==> src/rtl/cpu_pkg.sv <==
// cpu_pkg: shared CPU widths and fetch/decode types
package cpu_pkg;
  localparam int PC_W = 16;
  localparam int INSTR_W = 16;
  localparam logic [PC_W-1:0] DEFAULT_PC_STEP = 16'd4;
  typedef struct packed {
    logic [PC_W-1:0] pc;
    logic [INSTR_W-1:0] instr;
  } fetch_entry_t;
endpackage

==> src/rtl/fetch_fifo.sv <==
// fetch_fifo: synchronous FIFO of fetch entries with push/pop/clear and occupancy
module fetch_fifo
  import cpu_pkg::*;
#(
  parameter int DEPTH = 4,
  localparam int AW = $clog2(DEPTH),
  localparam int CW = AW + 1
) (
  input  logic         clk,
  input  logic         reset,
  input  logic         clear,
  input  logic         push,
  input  logic         pop,
  input  fetch_entry_t pushData,
  output fetch_entry_t head,
  output logic [CW-1:0] count
);
  fetch_entry_t mem [DEPTH];
  logic [AW-1:0] rdPtr, wrPtr;
  always_ff @(posedge clk)
    if (push && !clear) mem[wrPtr] <= pushData;
  always_ff @(posedge clk or negedge reset)
    if (!reset) begin
      rdPtr <= '0;
      wrPtr <= '0;
      count <= '0;
    end else if (clear) begin
      rdPtr <= '0;
      wrPtr <= '0;
      count <= '0;
    end else begin
      wrPtr <= wrPtr + AW'(push);
      rdPtr <= rdPtr + AW'(pop);
      count <= count + CW'(push) - CW'(pop);
    end
  assign head = count == '0 ? '0 : mem[rdPtr];
endmodule

==> src/rtl/fetch_queue.sv <==
// fetch_queue: instruction prefetch queue owning the fetch PC and in-flight read
module fetch_queue
  import cpu_pkg::*;
#(
  parameter int DEPTH = 4,
  parameter logic [PC_W-1:0] RESET_PC = 16'h0000,
  parameter logic [PC_W-1:0] PC_STEP = DEFAULT_PC_STEP
) (
  input  logic                     clk,
  input  logic                     reset,
  output logic                     imem_req,
  output logic [PC_W-1:0]          imem_addr,
  input  logic [INSTR_W-1:0]       imem_rdata,
  output logic                     dec_valid,
  output logic [INSTR_W-1:0]       dec_instr,
  output logic [PC_W-1:0]          dec_pc,
  input  logic                     dec_ready,
  input  logic                     redirect,
  input  logic [PC_W-1:0]          redirect_pc,
  output logic [$clog2(DEPTH):0]   count
);
  localparam int CW = $clog2(DEPTH) + 1;
  logic [PC_W-1:0] fetchPc, inflightPc, reqPc;
  logic inflight, issue;
  fetch_entry_t head, pushData;
  assign reqPc = redirect ? redirect_pc : fetchPc;
  // space is reserved for the in-flight read; a same-cycle pop earns no credit
  assign issue = redirect || ({1'b0, count} + (CW+1)'(inflight)) < (CW+1)'(DEPTH);
  assign imem_req = reset && issue;
  assign imem_addr = reset ? reqPc : RESET_PC;
  assign dec_valid = count != '0;
  assign dec_pc = head.pc;
  assign dec_instr = head.instr;
  assign pushData = '{pc: inflightPc, instr: imem_rdata};
  always_ff @(posedge clk or negedge reset)
    if (!reset) begin
      fetchPc <= RESET_PC;
      inflight <= 1'b0;
      inflightPc <= '0;
    end else begin
      inflight <= issue;
      if (issue) begin
        fetchPc <= reqPc + PC_STEP;
        inflightPc <= reqPc;
      end
    end
  fetch_fifo #(.DEPTH(DEPTH)) u_fifo (
    .clk      (clk),
    .reset    (reset),
    .clear    (redirect),
    .push     (inflight && !redirect),
    .pop      (dec_valid && dec_ready && !redirect),
    .pushData (pushData),
    .head     (head),
    .count    (count)
  );
endmodule

==> config.mk <==
export PLATFORM = ihp-sg13g2
export DESIGN_NAME = fetch_queue
export DESIGN_NICKNAME = d
export VERILOG_FILES = /design/src/rtl/cpu_pkg.sv /design/src/rtl/fetch_fifo.sv /design/src/rtl/fetch_queue.sv
export SDC_FILE = /design/constraint.sdc
export NUM_CORES = 1
export LEC_CHECK = 0
export ABC_AREA = 1
export ABC_CLOCK_PERIOD_IN_PS = 1670
export BUFFER_PORTS_ARGS = -buffer_cell sg13g2_buf_2
export CELL_PAD_IN_SITES_DETAIL_PLACEMENT = 0
export CELL_PAD_IN_SITES_GLOBAL_PLACEMENT = 2
export CORE_UTILIZATION = 35
export CTS_CLUSTER_DIAMETER = 200
export DETAILED_ROUTE_END_ITERATION = 12
export GPL_ROUTABILITY_DRIVEN = 0
export GPL_TIMING_DRIVEN = 0
export PLACE_DENSITY_LB_ADDON = 0.12
export RECOVER_POWER = 100
export SETUP_SLACK_MARGIN = 0.05
export SLEW_MARGIN = 40
export SYNTH_ARGS = -nofsm -noshare
export SYNTH_HDL_FRONTEND = slang
export SYNTH_SLANG_ARGS = --single-unit
export TNS_END_PERCENT = 5
==> constraint.sdc <==
create_clock -name clk -period 1.67 [get_ports clk]
set_clock_uncertainty 0.15 [all_clocks]
set_input_delay 0.2505 -clock clk [delete_from_list [all_inputs] [get_ports clk]]
set_output_delay 0.2505 -clock clk [all_outputs]
set_load 0.005 [all_outputs]
==> results of run 1 <==
[cells by family (layout without fill, tap and decap cells)]
logic type             after synthesis  after routing  synth area share (%)
AND/OR/NAND/NOR                    351            351                 19.52
AO/OA/AOI/OAI                      268            268                 16.74
flip-flops                         166            166                 55.91
buffers and inverters              154            411                 7.073
XOR/XNOR                             7              7                0.6986
other                                1            128               0.04990
[area by class of cell]
type	instances	area, um^2	share of cell area (%)
flip-flops and latches	166	8141	41.13
multi-input cells	626	5509	27.83
inverters	88	515.3	2.603
plain buffers	65	785.6	3.969
clock buffers	49	1504	7.599
tie cells	128	929.0	4.693
repair buffers	203	2377	12.01
clock inverters	6	32.66	0.1650
[stage by stage]
step                setup WS (ns)  utilization, %  hold slack (ns)  cells
floorplan                -0.03919               -           0.1157   1074
global placement          -0.3427           39.87           0.1252   1161
detailed placement        -0.5606           41.10           0.1292   1230
CTS                      -0.01478           48.00          0.02507   1317
global route             -0.09101           48.54          0.02821   1331
finish                    0.01204           48.54          0.03690   1331
[path summary, 6_finish.rpt]
check,from,end
setup / recovery,u_fifo.rdPtr[0],dec_instr[5]
min in group asynchronous,reset,fetchPc[14]
hold / removal,dec_ready,u_fifo.rdPtr[0]
hold reg to reg,u_fifo.mem[2][17],u_fifo.mem[2][17]
max in group asynchronous,reset,inflightPc[7]
setup reg to reg,inflight,u_fifo.mem[1][10]
[state kept, by name, summed over array words and instances (netlist names)]
| name | flops |
|---|---|
| inflight | 1 |
| u_fifo.count | 3 |
| inflightPc | 16 |
| fetchPc | 14 |
| u_fifo.rdPtr | 2 |
| u_fifo.wrPtr | 2 |
| u_fifo.mem | 128 |
[layout by cell type (no fill, tap or decap)]
cell	n
a21o_1	1
a21oi_1	57
inv_1	91
buf_1	103
tiehi	128
buf_16	27
inv_2	1
buf_4	10
buf_8	56
dfrbpq_1	161
nand2_1	163
nor2b_1	2
buf_2	103
xor2_1	1
dfrbpq_2	5
nand4_1	2
o21ai_1	189
nand3_1	45
nor2_2	1
dlygate4sd3_1	18
inv_16	1
xnor2_1	6
inv_4	1
a21oi_2	21
nand2b_1	86
nor3_1	4
nor2_1	37
nor3_2	2
nand2_2	9
[where the power goes]
group          total (uW)  switching (uW)  internal, uW
registers            8100             493          7600
clock network        4190            1340          2850
logic                3330            1740          1590
total               15600            3570         12000
[metal layers]
layer / share of wire (%) / GRT usage [%]
Metal5: 0 / 0
Metal4: 2.0 / 0.03061
Metal3: 44 / 13.47
Metal2: 54 / 20.66
[worst register-to-register path, stage delays in order (launching register included)]
cell	delay [ns]
dfrbpq_2	0.19
inv_1	0.05
nor2_2	0.04
inv_1	0.05
nor2_1	0.05
nand2_1	0.05
buf_1	0.12
buf_1	0.23
buf_1	0.20
buf_2	0.18
nand2_1	0.08
o21ai_1	0.05
[timing repair]
item | 4_1_cts | 5_1_grt
hold buffers | 18 | 0
resized for setup | 145 | 44
setup endpoints to repair | 106 | 156
setup buffers | 15 | 14
hold endpoints to repair | 66 | 0
pin swaps | 55 | 31
==> flow_summary.yaml, run 1 <==
drt:
  antenna_left: 0
  wl_metal2_um: 19450
  vias: 7105
  drtPass1Iterations: 4
  routedWlPerCell_um: 26.95
  routed_via_density: 5.338
  drc_errors: 0
  routed_wirelength_um: 35880
  metal4_length_um: 701
  wl_metal3_um: 15730
  drtIter0Drc: 307
cells_and_area:
  drive_above_1_share_pct: 17.81
  syn_to_final_growth_pct: 36.09
  finalNetCount: 1363
  fill_cells: 2502
  diodes: 0
  stdcell_area_mm2: 0.01979
worst_setup_path:
  r2r_setup_slack_ns: 0.12
  path_delay_family: "buffers and inverters"
  cpMostUsedCell: "buf_16"
  path_depth: 8
  end_kind: "primary output"
  worstPathRequired_ns: 1.27
  path_cells: "inv_4, buf_8, buf_16, buf_16, buf_16, o21ai_1, a21oi_1, buf_2"
  startpoint_type: "register"
  arrival_ns: 1.26
  cp_max_fo: 8
  reg2reg_depth: 11
  worst_path_max_delay_cell: "dfrbpq_2"
  critPathKind: "reg2out"
  worst-path-buf-inv: 6
  cpPeakStageDelay_ns: 0.21
yosys:
  ys_ff_latch: 166
  synth_cells: 947
  synth.top_cell.area_share_pct: 55.91
  synth_common_cells: "o21ai_1 (189), nand2_1 (167), dfrbpq_1 (166), inv_1 (87), nand2b_1 (86)"
  ys_seq_area_share_pct: 55.91
  synth-warning-count: 1
  synth_ff_type: "dfrbpq_1"
  mappedNetlistArea_mm2: 0.01454
  synth_area_per_cell_um2: 15.36
  yosys-top-cells-area: "dfrbpq_1 (56%), o21ai_1 (12%), nand2_1 (8.3%)"
  ys_types: 21
  yosysTopAreaCell: "dfrbpq_1"
  yosysMostFrequentCell: "o21ai_1"
sta:
  fin_crit_ns: 1.658
  drv_fanout: 1
  max_clock_freq_ghz: 0.6032
  tightest_slew_ns: 0.2518
  fin_tns_setup_ns: 0
  maxSlewViolCount: 0
  slew_headroom_pct: 89.96
  min_period_over_period_pct: 99.28
  finalSetupViolCount: 0
  rsz0062_at_grt: "yes"
  hold_viol_final: 0
place:
  placed_area_mm2: 0.01676
  port_buffers: 87
  place_hpwl_um: 27020
global_routing:
  grt-ovfl-total: 0
  antenna_found_initial: 0
  grt.total_usage_pct: 8.352
  grt_pass1_vias: 7507
  grt_first_pass_wirelength_um: 53680
  grt_max_degree: 17
floorplanning:
  die_x_um: 238.9
  initial_utilization_pct: 35.67
  rows: 53
  tap_cells: 0
  ios: 89
  die-height_um: 238.9
  die_area_mm2: 0.05705
  coreArea_mm2: 0.04077
clock_network:
  numCtsBuffers: 49
  cts_buffer_depth: 3
  cts_tree: "done"
  clk_pin_slew_ns: 0.03
  clock_latency_ns: 0.37
  clkSinkCount: 166
  htreeDepth: 5
  root_buffer: "buf_8"
job:
  cap_viol_max_count: 0
pwr:
  p_total_uw: 15620
  power.density_mw_per_mm2: 789.1
  power_leakage_uw: 1.429
  ir_drop_mv: 11.99
hold_path:
  holdPathStages: 4
  hold_class: "in2reg"
run_status:
  violations: "fanout limit"
  outcome: "complete, but fails checks"
Note: power is estimated with default switching activity, not from simulation.
==> run 2, diff against run 1 <==
--- a/config.mk
+++ b/config.mk
@@ -5,16 +5,14 @@
 export SDC_FILE = /design/constraint.sdc
 export NUM_CORES = 1
 export LEC_CHECK = 0
-export ABC_AREA = 1
 export ABC_CLOCK_PERIOD_IN_PS = 1670
 export BUFFER_PORTS_ARGS = -buffer_cell sg13g2_buf_2
 export CELL_PAD_IN_SITES_DETAIL_PLACEMENT = 0
 export CELL_PAD_IN_SITES_GLOBAL_PLACEMENT = 2
-export CORE_UTILIZATION = 35
+export CORE_UTILIZATION = 39
 export CTS_CLUSTER_DIAMETER = 200
 export DETAILED_ROUTE_END_ITERATION = 12
 export GPL_ROUTABILITY_DRIVEN = 0
-export GPL_TIMING_DRIVEN = 0
 export PLACE_DENSITY_LB_ADDON = 0.12
 export RECOVER_POWER = 100
 export SETUP_SLACK_MARGIN = 0.05
==> flow_summary.yaml, run 2 <==
run_status:
  outcome: "complete, but fails checks"
  violations: "fanout limit"
drt:
  antenna_left: 0
  drtPass1Iterations: 4
  vias: 5422
  drtIter0Drc: 172
  drc_errors: 0
  routed_via_density: 5.607
  routed_wirelength_um: 27240
  routedWlPerCell_um: 28.17
floorplanning:
  initial_utilization_pct: 40.16
  die_x_um: 229.0
  rows: 50
  tap_cells: 0
  die_area_mm2: 0.05245
  ios: 89
  coreArea_mm2: 0.03656
  die-height_um: 229.0
worst_setup_path:
  r2r-start: "inflight"
  arrival_ns: 1.19
  r2r_setup_slack_ns: 0.17
  reg2reg_depth: 4
  r2r-end: "u_fifo.mem[3][22]"
  critPathKind: "reg2out"
  end_kind: "primary output"
  cp_max_fo: 6
  worstPathRequired_ns: 1.27
  startpoint_type: "register"
  setup.worst_path.start: "u_fifo.rdPtr[0]"
clock_network:
  clk_pin_slew_ns: 0.03
  cts_tree: "done"
  clkSinkCount: 166
  cts_buffer_depth: 3
  numCtsBuffers: 49
  clock_latency_ns: 0.37
  htreeDepth: 5
  root_buffer: "buf_8"
global_routing:
  use_metal4_pct: 0.05839
  grt_max_degree: 17
  antenna_found_initial: 0
  grt_pass1_vias: 6088
  grt.total_usage_pct: 7.063
  grt_first_pass_wirelength_um: 42370
  grt-ovfl-total: 0
  metal2_usage_pct: 16.93
  busiest_layer: "Metal2"
  metal3_usage_pct: 11.75
job:
  cap_viol_max_count: 0
cells_and_area:
  drive_above_1_share_pct: 13.44
  top_register: "u_fifo.mem"
  final_common_cell: "dfrbpq_1"
  layout_common_cells: "dfrbpq_1 (161), mux2_1 (139), tiehi (128), buf_1 (108), buf_2 (60)"
  largest_register_ffs: 128
  syn_to_final_growth_pct: 27.22
  finalNetCount: 999
  diodes: 0
  reg_top3: "u_fifo.mem: 128 flops, inflightPc: 16 flops, fetchPc: 14 flops"
yosys:
  mappedNetlistArea_mm2: 0.01468
  ys_seq_area_share_pct: 55.39
  yosysTopAreaCell: "dfrbpq_1"
  synth.top_cell.area_share_pct: 55.39
  synth-warning-count: 1
  yosys-top-cells-area: "dfrbpq_1 (55%), mux2_1 (17%), mux4_1 (8.3%)"
  synth_common_cells: "dfrbpq_1 (166), mux2_1 (139), and2_1 (47), mux4_1 (32), a21oi_1 (30)"
  synth_area_per_cell_um2: 23.80
  synth_cells: 617
  yosysMostFrequentCell: "dfrbpq_1"
  ys_types: 35
  ys_ff_latch: 166
  synth_ff_type: "dfrbpq_1"
place:
  port_buffers: 88
  place_hpwl_um: 20600
sta:
  fin_crit_ns: 1.590
  max_clock_freq_ghz: 0.6290
  slew_headroom_pct: 81.34
  tightest_slew_ns: 0.4680
  fin_tns_setup_ns: 0
  hold_viol_final: 0
  rsz0062_at_grt: "yes"
  drv_fanout: 1
  maxSlewViolCount: 0
  finalSetupViolCount: 0
  whs_ns: 0.07237
  min_period_over_period_pct: 95.21
pwr:
  power.density_mw_per_mm2: 821.8
  power_leakage_uw: 1.251
  ir_drop_mv: 11.35
hold_path:
  holdPathStages: 5
  hold_class: "in2reg"
  min_from: "redirect_pc[15]"
  whs_endpoint: "inflightPc[15]"
[run 2: how the worst max path moves through the flow]
stage	endpoint	slack [ns]
global route	dec_pc[1]	0.00005
floorplan	fetchPc[10]	0.33
CTS	dec_instr[1]	0.03
global placement	fetchPc[11]	0.07
detailed placement	u_fifo.mem[0][17]	0.06
finish	dec_pc[14]	0.08
[run 2: kinds of logic (layout without fill, tap and decap cells)]
| logic type | count (synthesis) | count (layout) | share of synthesized area (%) |
|---|---|---|---|
| other | 1 | 128 | 0.04943 |
| buffers and inverters | 52 | 275 | 3.942 |
| muxes | 171 | 171 | 25.48 |
| AOI/OAI and AO/OA | 57 | 57 | 3.657 |
| and+or+nand+nor | 145 | 145 | 9.009 |
| xor gates and xnor gates | 25 | 25 | 2.472 |
| DFF | 166 | 166 | 55.39 |
[run 2: layout make-up]
class	count	area (um^2)
fillers	2025	17880
flip-flops and latches	166	8141
multi-input cells	398	5944
repair buffers	211	2079
clock buffers	49	1504
tie cells	128	929.0
inverters	9	48.99
clock inverters	6	32.66
[run 2: critical path, cell delays in order, from the launching register on]
cell      delay, ns
dfrbpq_2       0.22
buf_8          0.10
buf_1          0.09
mux4_1         0.23
and2_1         0.10
buf_1          0.09
[run 2: where the power goes]
| part | switching [uW] | internal, uW |
|---|---|---|
| registers | 584 | 7470 |
| logic | 1130 | 2010 |
| clock network | 1300 | 2850 |
[run 2: repair_timing]
item | in CTS | in global routing
setup endpoints to repair | 34 | 35
setup buffers | 9 | 8
endpoints found under the hold margin | 84 | 0
gates resized for setup | 19 | 8
hold buffers | 30 | 0
pin swaps | 2 | 1
[run 2: layer usage]
metal / routed length, um / vias up
Metal2: 14620 / 2438
Metal4: 237 / 0
Metal5: 0 / -
Metal1: - / 2938
Metal3: 12380 / 46
[run 2: through the flow]
stage                     cells  total power [uW]  cell area [um^2]  util [%]  setup WS [ns]
after CTS                   959             15510             18740     51.27        0.02857
after floorplan             744             10110             15600         -         0.3325
after global routing        967             16040             18680     51.09     0.00004818
final                       967             15350             18680     51.09        0.08007
after global placement      865             11100             16580     45.35        0.07253
after detailed placement    865             11200             16580     45.35        0.05609
==> run 3, diff against run 2 <==
--- a/config.mk
+++ b/config.mk
@@ -6,12 +6,12 @@
 export NUM_CORES = 1
 export LEC_CHECK = 0
 export ABC_CLOCK_PERIOD_IN_PS = 1670
-export BUFFER_PORTS_ARGS = -buffer_cell sg13g2_buf_2
 export CELL_PAD_IN_SITES_DETAIL_PLACEMENT = 0
 export CELL_PAD_IN_SITES_GLOBAL_PLACEMENT = 2
-export CORE_UTILIZATION = 39
+export CORE_UTILIZATION = 40
 export CTS_CLUSTER_DIAMETER = 200
 export DETAILED_ROUTE_END_ITERATION = 12
+export DONT_BUFFER_PORTS = 1
 export GPL_ROUTABILITY_DRIVEN = 0
 export PLACE_DENSITY_LB_ADDON = 0.12
 export RECOVER_POWER = 100
==> flow_summary.yaml, run 3 (synthesized netlist as in run 2, its figures left out) <==
sta:
  rsz0062_at_grt: "yes"
  slew_headroom_pct: 88.17
  whs_ns: -0.1783
  tightest_slew_ns: 0.2966
  fin_crit_ns: 1.557
  hold_viol_final: 15
  fin_tns_setup_ns: 0
  max_clock_freq_ghz: 0.6423
  min_period_over_period_pct: 93.23
  maxSlewViolCount: 0
  drv_fanout: 1
  finalSetupViolCount: 0
worst_setup_path:
  endpoint: "dec_pc[15]"
  end_kind: "primary output"
  worstPathRequired_ns: 1.27
  cp_max_fo: 8
  setup.worst_path.start: "u_fifo.rdPtr[1]"
  reg2reg_depth: 7
  critPathKind: "reg2out"
  r2r-end: "inflightPc[12]"
  r2r-start: "inflight"
  arrival_ns: 1.16
  r2r_setup_slack_ns: 0.13
  startpoint_type: "register"
global_routing:
  grt_max_degree: 75
  grt.total_usage_pct: 7.347
  grt-ovfl-total: 0
  grt_first_pass_wirelength_um: 42570
  grt_pass1_vias: 5662
  antenna_found_initial: 0
pwr:
  power.density_mw_per_mm2: 842.2
  ir_drop_mv: 12.15
  power_leakage_uw: 1.262
floorplanning:
  ios: 89
  die_x_um: 226.6
  coreArea_mm2: 0.03611
  tap_cells: 0
  rows: 50
  die-height_um: 226.6
  initial_utilization_pct: 40.66
  die_area_mm2: 0.05134
cells_and_area:
  layout_common_cells: "dfrbpq_1 (163), mux2_1 (139), tiehi (128), and2_1 (47), buf_1 (46)"
  diodes: 0
  syn_to_final_growth_pct: 22.16
  finalNetCount: 896
  final_common_cell: "dfrbpq_1"
  drive_above_1_share_pct: 9.259
  top_register: "u_fifo.mem"
  largest_register_ffs: 128
  reg_top3: "u_fifo.mem: 128 flops, inflightPc: 16 flops, fetchPc: 14 flops"
clock_network:
  holdBufCountCts: 42
  cts_buffer_depth: 3
  cts_tree: "done"
  clock_latency_ns: 0.37
  htreeDepth: 5
  clk_pin_slew_ns: 0.03
  root_buffer: "buf_8"
  numCtsBuffers: 49
  clkSinkCount: 166
run_status:
  violations: "hold timing, fanout limit"
  outcome: "complete, but fails checks"
hold_path:
  hold_class: "in2reg"
drt:
  drtPass1Iterations: 4
  routed_wirelength_um: 28090
  vias: 5225
  routed_via_density: 6.047
  drc_errors: 0
  drtIter0Drc: 220
  routedWlPerCell_um: 32.51
  antenna_left: 0
job:
  cap_viol_max_count: 0
place:
  port_buffers: 0
  place_hpwl_um: 19730
run 3: cell count changes in the layout (fill, tap and decap cells not counted), sizes merged:
cell	delta
buf	-115
dlygate4sd3	+12
run 3: where the power goes:
| part | total [uW] | switching (uW) | internal [uW] |
|---|---|---|---|
| combinational | 2890 | 1060 | 1820 |
| sequential | 8050 | 584 | 7470 |
| clock | 4170 | 1320 | 2850 |
| total | 15100 | 2960 | 12100 |
run 3: metrics by stage:
stage	std cells	setup WS [ns]	power, uW	cell area [um^2]	utilization (%)
6_report	864	0.1130	15110	17940	49.67
5_1_grt	864	0.02185	15770	17940	49.67
4_1_cts	853	0.03022	15230	17870	49.49
3_5_place_dp	756	0.1279	10850	15600	43.20
3_3_place_gp	756	0.1892	10750	15600	43.20
2_1_floorplan	744	0.3325	10110	15600	-
run 3: cell type report:
type / instances / area [um^2]
sequential: 166 / 8138
multi-input combinational: 398 / 5969
fill: 1995 / 18170
clock buffer: 49 / 1504
inverter: 9 / 48.99
timing repair buffer: 108 / 1314
clock inverter: 6 / 32.66
tie: 128 / 929.0
run 3: timing repair:
item	in CTS	in global routing
setup endpoints to repair	32	38
endpoints found under the hold margin	135	15
pin swaps	0	3
resized for setup	9	3
setup buffers	0	5
run 3: how the worst min path moves through the flow:
stage / from / end / slack [ns] / cells past startpoint
2_1_floorplan: fetchPc[14] / fetchPc[14] / 0.13 / 2
3_3_place_gp: fetchPc[14] / fetchPc[14] / 0.14 / 2
3_5_place_dp: fetchPc[14] / fetchPc[14] / 0.15 / 2
4_1_cts: redirect / fetchPc[5] / -0.17 / 1
5_1_grt: redirect / fetchPc[5] / -0.19 / 1
6_report: redirect / inflightPc[3] / -0.18 / 1
run 3: routing by layer:
layer   wire length [um]  global-route usage, %
Metal4               286                      0
Metal5                 7                      0
Metal2             14570                  17.67
Metal3             13220                  12.25
run 3: worst max-delay path, stage by stage, from the launching register on:
cell and delay [ns]:
dfrbpq_2 0.27, buf_2 0.17, buf_8 0.11, mux4_1 0.13
and2_1 0.10
